File: config.mk
export PLATFORM = asap7
export DESIGN_NAME = mem_port_arbiter
export DESIGN_NICKNAME = d
export VERILOG_FILES = /design/src/rtl/mem_arb_pkg.sv /design/src/rtl/arb_timeout_cnt.sv /design/src/rtl/mem_port_arbiter.sv
export SDC_FILE = /design/constraint.sdc
export NUM_CORES = 1
export LEC_CHECK = 0
export BUFFER_PORTS_ARGS = -buffer_cell BUFx4_ASAP7_75t_R
export CORE_MARGIN = 2.5
export CORE_UTILIZATION = 45
export CORNER = WC
export CTS_CLUSTER_SIZE = 40
export DETAILED_ROUTE_END_ITERATION = 16
export PLACE_DENSITY = 0.74
export SLEW_MARGIN = 20
export SYNTH_ARGS = -nofsm -noshare
export SYNTH_HDL_FRONTEND = slang
export SYNTH_HIERARCHICAL = 1
export SYNTH_MINIMUM_KEEP_SIZE = 0
export SYNTH_SLANG_ARGS = --single-unit
File: constraint.sdc
# times in ps, capacitances in fF
create_clock -name clk -period 995 [get_ports clk]
set_input_delay 99.5 -clock clk [delete_from_list [all_inputs] [get_ports clk]]
set_output_delay 99.5 -clock clk [all_outputs]
set_load 3 [all_outputs]
File: src/rtl/mem_arb_pkg.sv
// Shared types and defaults for the instruction/data memory port arbiter.
// FSM state constants, grant owner encoding and parameter defaults.
package mem_arb_pkg;

  localparam int unsigned DEF_ADDR_W         = 32;
  localparam int unsigned DEF_DATA_W         = 32;
  localparam int unsigned DEF_MAX_DM_BURST   = 4;
  localparam int unsigned DEF_TIMEOUT_CYCLES = 255;

  typedef logic [1:0] arb_state_t;

  localparam arb_state_t ST_IDLE    = 2'd0;
  localparam arb_state_t ST_BUSY_IF = 2'd1;
  localparam arb_state_t ST_BUSY_DM = 2'd2;
  localparam arb_state_t ST_ERR     = 2'd3;

  typedef enum logic {
    OWN_IF = 1'b0,
    OWN_DM = 1'b1
  } arb_owner_t;

  function automatic arb_state_t busy_state(input arb_owner_t own);
    return (own == OWN_IF) ? ST_BUSY_IF : ST_BUSY_DM;
  endfunction

endpackage

File: src/rtl/arb_timeout_cnt.sv
// Busy-cycle watchdog for mem_port_arbiter; only instantiated with ARB_TIMEOUT_EN.
// expired is high in the busy cycle that completes TIMEOUT_CYCLES without an ack.
module arb_timeout_cnt
  import mem_arb_pkg::*;
#(
  parameter int unsigned TIMEOUT_CYCLES = DEF_TIMEOUT_CYCLES
) (
  input  logic clk,
  input  logic reset,
  input  logic start,
  input  logic busy,
  output logic expired
);

  localparam int unsigned CNT_W = $clog2(TIMEOUT_CYCLES + 1);

  logic [CNT_W-1:0] cnt;

  always_ff @(posedge clk or posedge reset) begin
    if (reset) begin
      cnt <= '0;
    end else if (start) begin
      cnt <= '0;
    end else if (busy && (cnt != CNT_W'(TIMEOUT_CYCLES))) begin
      cnt <= cnt + CNT_W'(1);
    end
  end

  assign expired = busy && (cnt == CNT_W'(TIMEOUT_CYCLES - 1));

endmodule

File: src/rtl/mem_port_arbiter.sv
// Arbitrates fetch and data-stage requests onto one shared memory port.
// Optional busy watchdog enabled by defining ARB_TIMEOUT_EN.
module mem_port_arbiter
  import mem_arb_pkg::*;
#(
  parameter int unsigned ADDR_W         = DEF_ADDR_W,
  parameter int unsigned DATA_W         = DEF_DATA_W,
  parameter int unsigned MAX_DM_BURST   = DEF_MAX_DM_BURST,
  parameter int unsigned TIMEOUT_CYCLES = DEF_TIMEOUT_CYCLES
) (
  input  logic              clk,
  input  logic              reset,
  input  logic              if_req,
  input  logic [ADDR_W-1:0] if_addr,
  input  logic              if_kill,
  output logic              if_done,
  output logic [DATA_W-1:0] if_rdata,
  output logic              if_stall,
  input  logic              dm_req,
  input  logic              dm_we,
  input  logic [ADDR_W-1:0] dm_addr,
  input  logic [DATA_W-1:0] dm_wdata,
  output logic              dm_done,
  output logic [DATA_W-1:0] dm_rdata,
  output logic              dm_stall,
  output logic              mem_req,
  output logic              mem_we,
  output logic [ADDR_W-1:0] mem_addr,
  output logic [DATA_W-1:0] mem_wdata,
  input  logic              mem_ack,
  input  logic [DATA_W-1:0] mem_rdata,
  output logic              arb_err
);

  localparam int unsigned BURST_W = $clog2(MAX_DM_BURST + 1);

  arb_state_t         state;
  arb_owner_t         grant_own;
  logic [BURST_W-1:0] burst_cnt;
  logic               if_killed;
  logic               dm_elig, if_elig, burst_limit;
  logic               grant_dm, grant_if, timeout;

  // A requester whose done is high this cycle is not regranted.
  assign dm_elig     = dm_req & ~dm_done;
  assign if_elig     = if_req & ~if_done & ~if_kill;
  assign burst_limit = burst_cnt >= BURST_W'(MAX_DM_BURST);

  assign if_stall = if_req & ~if_done;
  assign dm_stall = dm_req & ~dm_done;

  always_comb begin
    grant_dm  = 1'b0;
    grant_if  = 1'b0;
    grant_own = OWN_DM;
    if (state == ST_IDLE) begin
      if (dm_elig && !(if_elig && burst_limit)) begin
        grant_dm = 1'b1;
      end else if (if_elig) begin
        grant_if  = 1'b1;
        grant_own = OWN_IF;
      end
    end
  end

  always_ff @(posedge clk or posedge reset) begin
    if (reset) begin
      state     <= ST_IDLE;
      mem_req   <= 1'b0;
      mem_we    <= 1'b0;
      mem_addr  <= '0;
      mem_wdata <= '0;
      if_done   <= 1'b0;
      dm_done   <= 1'b0;
      if_rdata  <= '0;
      dm_rdata  <= '0;
      if_killed <= 1'b0;
    end else begin
      if_done <= 1'b0;
      dm_done <= 1'b0;
      case (state)
        ST_IDLE: begin
          if (grant_dm || grant_if) begin
            state     <= busy_state(grant_own);
            mem_req   <= 1'b1;
            mem_we    <= grant_dm & dm_we;
            mem_addr  <= grant_dm ? dm_addr : if_addr;
            if_killed <= 1'b0;
            if (grant_dm) mem_wdata <= dm_wdata;
          end
        end
        ST_BUSY_IF, ST_BUSY_DM: begin
          if (mem_ack) begin
            state   <= ST_IDLE;
            mem_req <= 1'b0;
            mem_we  <= 1'b0;
            if (state == ST_BUSY_IF) begin
              // A kill seen earlier in the access or on the ack cycle drops the fetch.
              if (!if_killed && !if_kill) begin
                if_done  <= 1'b1;
                if_rdata <= mem_rdata;
              end
            end else begin
              dm_done <= 1'b1;
              if (!mem_we) dm_rdata <= mem_rdata;
            end
          end else if (timeout) begin
            state   <= ST_ERR;
            mem_req <= 1'b0;
            mem_we  <= 1'b0;
          end else if ((state == ST_BUSY_IF) && if_kill) begin
            if_killed <= 1'b1;
          end
        end
        default: ;
      endcase
    end
  end

  // Consecutive data grants made while a fetch is waiting.
  always_ff @(posedge clk or posedge reset) begin
    if (reset) begin
      burst_cnt <= '0;
    end else if (state == ST_IDLE) begin
      if (!if_req || grant_if) begin
        burst_cnt <= '0;
      end else if (grant_dm && !burst_limit) begin
        burst_cnt <= burst_cnt + BURST_W'(1);
      end
    end
  end

`ifdef ARB_TIMEOUT_EN
  logic busy, expired;

  assign busy = (state == ST_BUSY_IF) || (state == ST_BUSY_DM);

  arb_timeout_cnt #(
    .TIMEOUT_CYCLES(TIMEOUT_CYCLES)
  ) u_timeout (
    .clk    (clk),
    .reset  (reset),
    .start  (grant_dm | grant_if),
    .busy   (busy),
    .expired(expired)
  );

  assign timeout = expired & ~mem_ack;

  always_ff @(posedge clk or posedge reset) begin
    if (reset) begin
      arb_err <= 1'b0;
    end else if (timeout) begin
      arb_err <= 1'b1;
    end
  end
`else
  logic unused_timeout;
  assign unused_timeout = (TIMEOUT_CYCLES != 0);
  assign timeout        = 1'b0;
  assign arb_err        = 1'b0;
`endif

endmodule

==> flow_metrics.py, run 1 <==
metrics = {
    "setup_path": {
        "reg2reg_from": "state[1]",
        "crit_slowest_cell": "BUFx2",
        "startpoint_type": "register",
        "r2r-end": "mem_addr[3]",
        "max_stage_delay_ps": 138,
        "crit_type": "register to register",
        "crit_chain": "AND4x2 -> OA21x2 -> BUFx2 -> AO221x1",
        "cp_max_fo": 37,
        "crit_family": "compound AO/OA/AOI/OAI gates",
        "end_kind": "register",
        "rr_worst_depth": 4,
        "crit_required_ps": 1082,
        "path_buf_inv": 1,
        "rrSetupSlack_ps": 428,
        "arrival_ps": 655,
    },
    "sta": {
        "finalMaxSlewViolations": 0,
        "period_share_pct": 57.0,
        "tns_ps": 0,
        "worst_slack_ps": 428,
        "maxSlewHeadroom_pct": 27.2,
        "fmax_ghz": 1.76,
        "rsz0062_at_grt": "false",
        "setup_viol": 0,
        "fin_skew_ps": 7.09,
        "fin_crit_ps": 567,
        "max_slew.worst_pin.slew_ps": 233,
        "hold_violations": 0,
    },
    "worst_hold_path": {
        "hold_path_depth": 2,
        "hold-path-endpoint": "dm_done",
        "hp-class": "primary input to register",
        "min_from": "mem_ack",
    },
    "job": {
        "maxCapViolations": 0,
    },
    "logic_synthesis": {
        "yosysTopAreaCell": "DFFASRHQNx1",
        "synth_cell_type_count": 26,
        "synth_top_area_share_pct": 57.5,
        "yosys-top-cells-area": "DFFASRHQNx1, OA21x2, INVx1",
        "synth_ff_type": "DFFASRHQNx1",
        "synth_most_common_cell": "INVx1",
        "ys_seq_elements": 138,
        "yosysSeqAreaShare_pct": 57.5,
        "ys_warn_count": 32,
        "synth_area_sq_um": 90.9,
        "synth_area_per_cell_sq_um": 0.149,
        "synth_common_cells": "INVx1, DFFASRHQNx1, OA21x2",
        "synthesis.instances": 610,
        "async_flop_share_pct": 100,
    },
    "cts": {
        "cts_tree": "built",
        "path_clk_slew_ps": 21,
        "clockBufferDepth": 2,
        "htreeDepth": 4,
        "clock_latency_ps": 122,
        "postCtsResizedCells": 0,
        "postCtsSetupBuffers": 0,
        "cts.sinks": 138,
        "cts_buffers": 17,
        "holdBufCountCts": 0,
        "clockRootBuffer": "BUFx4",
    },
    "placed_design": {
        "dp_hpwl_um": 2010,
        "pre_cts_slack_ps": 437,
        "place_area_sq_um": 125,
        "port_buffers": 268,
        "gp_congestion": 0.549,
    },
    "die": {
        "num_rows": 51,
        "start_util_pct": 46.7,
        "core_sq_um": 195,
        "die_y_um": 19.2,
        "ios": 270,
        "dieArea_sq_um": 369,
        "die_x_um": 19.2,
    },
    "power_and_ir_drop": {
        "powerDensity_nw_per_um2": 5840,
        "leakage_nw": 1330,
        "vdd_drop_max_mv": 1.98,
    },
    "finish": {
        "nNetsFinal": 1148,
        "syn_to_final_growth_pct": 43.8,
        "layout-drive-gt1-share_pct": 46.8,
        "antenna_cells": 0,
        "stdcell_area_sq_um": 131,
    },
    "drt": {
        "drc": 0,
        "ant_nets": 0,
        "first_pass_iters": 4,
        "wl_m2_um": 905,
        "wl_m4_um": 486,
        "route.detailed.wl_per_inst_um": 2.28,
        "via_count": 6842,
        "first_iter_violations": 230,
        "viasPerCell": 6.07,
        "dr_wl_m3_um": 952,
        "routed_wl_um": 2580,
    },
    "grt": {
        "top_usage_layer": "M2",
        "grt_pass1_vias": 6249,
        "grt_use_m3_pct": 12.8,
        "grt_usage_pct": 8.27,
        "grt_max_degree": 66,
        "overflow": 0,
        "grt_first_pass_wirelength_um": 3760,
        "m4_usage_pct": 7.02,
        "grtUsagem2_pct": 17.4,
    },
    "outcome": {
        "outcome": "complete, no violations",
    },
}
[power by group]
part / total, mW / internal (mW) / switching [mW]
sequential: 0.258 / 0.226 / 0.0318
clock: 0.125 / 0.0743 / 0.0505
combinational: 0.381 / 0.198 / 0.182
total: 0.764 / 0.498 / 0.265
[layout make-up]
class / instances / area, sq um
tie: 139 / 6.08
clock buffer: 23 / 4.40
fill: 1045 / 64.1
sequential: 138 / 52.3
multi-input combinational: 295 / 29.5
inverter: 144 / 6.37
timing repair buffer: 278 / 28.4
tap: 102 / 2.97
clock inverter: 8 / 0.700
[routing by layer]
metal / share of wire, % / up-vias
M7: 0 / -
M6: 0 / 0
M5: 9.0 / 0
M4: 19 / 147
M3: 37 / 549
M2: 35 / 3583
M1: - / 2563
[kinds of logic (layout without fill, tap and decap cells)]
group | after synthesis | count (layout) | synth area share (%)
XOR/XNOR | 1 | 1 | 0.176
flip-flops | 138 | 138 | 57.5
other | 2 | 139 | 0.0962
buffers and inverters | 175 | 453 | 9.86
AO/OA/AOI/OAI | 141 | 141 | 17.4
AND/OR/NAND/NOR | 153 | 153 | 14.9
[worst max path at each step]
stage / startpoint / endpoint / slack (ps) / cells after the start
2_1_floorplan: reset / burst_cnt[0] / 238 / 1
3_3_place_gp: dm_req / mem_addr[3] / 438 / 5
3_5_place_dp: dm_req / mem_addr[3] / 437 / 5
4_1_cts: state[1] / mem_addr[3] / 434 / 4
5_1_grt: state[1] / mem_addr[3] / 407 / 4
6_report: state[1] / mem_addr[3] / 428 / 4
[placed cells by master (no fill, tap or decap), drive strengths merged, types with 2 or more instances in the layout]
master and n:
AO221 32, AND3 4, NAND2 36, AND4 5, NOR2 35, DFFASRHQN 138, OA21 98, TIEHI 138
OR2 65, INV 152, AO21 8, OR3 3, AND2 2, BUF 301
[state kept, by name (all words and copies together), names as in the netlist]
signal     count
mem_req        1
burst_cnt      3
mem_wdata     32
if_done        1
mem_we         1
if_killed      1
if_rdata      32
state          2
mem_addr      32
dm_rdata      32
dm_done        1
[metrics by stage]
stage | hold WS (ps) | utilization [%] | instances | power [mW]
6_report | 16.1 | 67.1 | 1127 | 0.764
5_1_grt | 9.34 | 67.1 | 1127 | 0.792
4_1_cts | 13.1 | 66.9 | 1125 | 0.770
3_5_place_dp | 102 | 64.3 | 1094 | 0.643
3_3_place_gp | 102 | 64.3 | 1094 | 0.642
2_1_floorplan | 98.7 | - | 747 | 0.504
(Power assumes the default switching activity.)
==> run 2: changes to the inputs <==
Clock period 995 ps to 540 ps, I/O delays scaled along.
==> run 2 against run 1 <==
Cell area grew 9.8%. Maximum frequency grew 20%. Die area is the same. Global-route usage grew 0.63 points. Critical path depth grew 2. Combinational power grew 100%. Worst hold slack lost 9.1 ps.
==> flow_metrics.py, run 2 (synthesized netlist as in run 1, its figures left out) <==
metrics = {
    "power_and_ir_drop": {
        "p_total_mw": 1.47,
        "p_seq_share_pct": 32.4,
        "vdd_drop_max_mv": 3.18,
        "powerDensity_nw_per_um2": 10300,
        "leakage_nw": 1510,
        "p_int_uw": 963,
        "power_frac_clock_pct": 15.9,
        "swShare_pct": 34.5,
        "netSwitchingPower_uw": 508,
        "comb_power_share_pct": 51.7,
    },
    "grt": {
        "grt_usage_pct": 8.89,
        "overflow": 0,
        "grt_max_degree": 71,
        "grt_first_pass_wirelength_um": 4110,
        "grt_pass1_vias": 7139,
    },
    "drt": {
        "routed_wl_um": 2830,
        "viasPerCell": 5.97,
        "first_iter_violations": 244,
        "via_count": 7761,
        "first_pass_iters": 4,
        "route.detailed.wl_per_inst_um": 2.18,
        "ant_nets": 0,
        "drc": 0,
    },
    "sta": {
        "max_slew.worst_pin.slew_ps": 207,
        "period_share_pct": 87.9,
        "hold_violations": 0,
        "finalMaxSlewViolations": 0,
        "holdWs_ps": 7.04,
        "fin_skew_ps": 8.10,
        "maxSlewHeadroom_pct": 35.5,
        "fmax_ghz": 2.11,
        "setup_viol": 0,
        "rsz0062_at_grt": "false",
        "tns_ps": 0,
        "fin_crit_ps": 475,
    },
    "setup_path": {
        "arrival_ps": 586,
        "rr_worst_depth": 6,
        "crit_type": "register to register",
        "end_kind": "register",
        "cp_max_fo": 25,
        "rrSetupSlack_ps": 65,
        "crit_required_ps": 651,
        "startpoint_type": "register",
    },
    "placed_design": {
        "dp_cells": 1098,
        "dp_hpwl_um": 2070,
        "gp_congestion": 0.547,
        "port_buffers": 268,
    },
    "finish": {
        "final_common_cell": "BUFx4",
        "syn_to_final_growth_pct": 58.0,
        "fin_cells": 1300,
        "fillers": 963,
        "layout-drive-gt1-share_pct": 54.5,
        "antenna_cells": 0,
        "final_cell_mix": "BUFx4, BUFx2, INVx1",
        "nNetsFinal": 1320,
    },
    "cts": {
        "holdBufCountCts": 136,
        "clockBufferDepth": 2,
        "postCtsSetupBuffers": 0,
        "htreeDepth": 4,
        "cts_tree": "built",
        "path_clk_slew_ps": 23,
        "cts_buffers": 17,
        "postCtsResizedCells": 0,
        "clock_latency_ps": 123,
        "clockRootBuffer": "BUFx4",
        "cts.sinks": 138,
    },
    "worst_hold_path": {
        "hp-class": "primary input to register",
        "hold_path_depth": 3,
    },
    "die": {
        "die_y_um": 19.2,
        "start_util_pct": 46.7,
        "num_rows": 51,
        "ios": 270,
        "dieArea_sq_um": 369,
        "die_x_um": 19.2,
        "core_sq_um": 195,
    },
    "outcome": {
        "outcome": "complete, no violations",
    },
    "job": {
        "maxCapViolations": 0,
    },
}
-- run 2: changes by cell type in the layout (fill, tap and decap cells not counted), sizes merged --
cell,before,now
BUF,301,474
-- run 2: final timing paths --
kind	end	start
max	mem_addr[3]	state[1]
min	mem_addr[21]	if_addr[21]
max reg2reg	mem_addr[3]	state[1]
min reg2reg	dm_rdata[24]	dm_rdata[24]
max in group asynchronous	mem_addr[8]	reset
min in group asynchronous	mem_wdata[0]	reset
-- run 2: stage by stage --
step           cell area, sq um  setup slack [ps]  utilization, %
5_1_grt                     144              53.9            73.7
6_report                    144              65.3            73.7
4_1_cts                     141              70.6            72.4
3_5_place_dp                126              87.0            64.7
2_1_floorplan              96.9               146               -
3_3_place_gp                126               102            64.7
-- run 2: power by group through the flow --
stage / logic (mW) / clock network, mW / registers [mW]
after floorplan: 0.453 / 0 / 0.474
after global placement: 0.709 / 0 / 0.479
after detailed placement: 0.712 / 0 / 0.480
after CTS: 0.762 / 0.238 / 0.476
after global routing: 0.797 / 0.245 / 0.483
final: 0.761 / 0.235 / 0.477
-- run 2: metal layers --
| metal | wire length (um) | up-vias | GRT usage (%) |
|---|---|---|---|
| M7 | 0 | - | 0 |
| M6 | 0 | 0 | 0 |
| M5 | 192 | 0 | 3.82 |
| M4 | 519 | 149 | 6.97 |
| M3 | 1190 | 656 | 15.3 |
| M2 | 929 | 4048 | 18.3 |
| M1 | - | 2908 | - |
-- run 2: layout make-up --
cell class                      count  area (sq um)  share of cell area (%)
Sequential cell                   138          52.3                    36.4
Timing Repair Buffer              450          41.1                    28.6
Multi-Input combinational cell    295          29.5                    20.6
Inverter                          144          6.39                    4.45
Tie cell                          139          6.08                    4.23
Clock buffer                       24          4.58                    3.19
Tap cell                          102          2.97                    2.07
Clock inverter                      8         0.671                   0.467
-- run 2: worst max-delay path, stage by stage (launching register included) --
cell and delay, ps:
DFFASRHQNx1 120, AND4x2 85, AO31x2 75, BUFx6f 67, NOR2x1 26, AO221x1 50
BUFx2 32
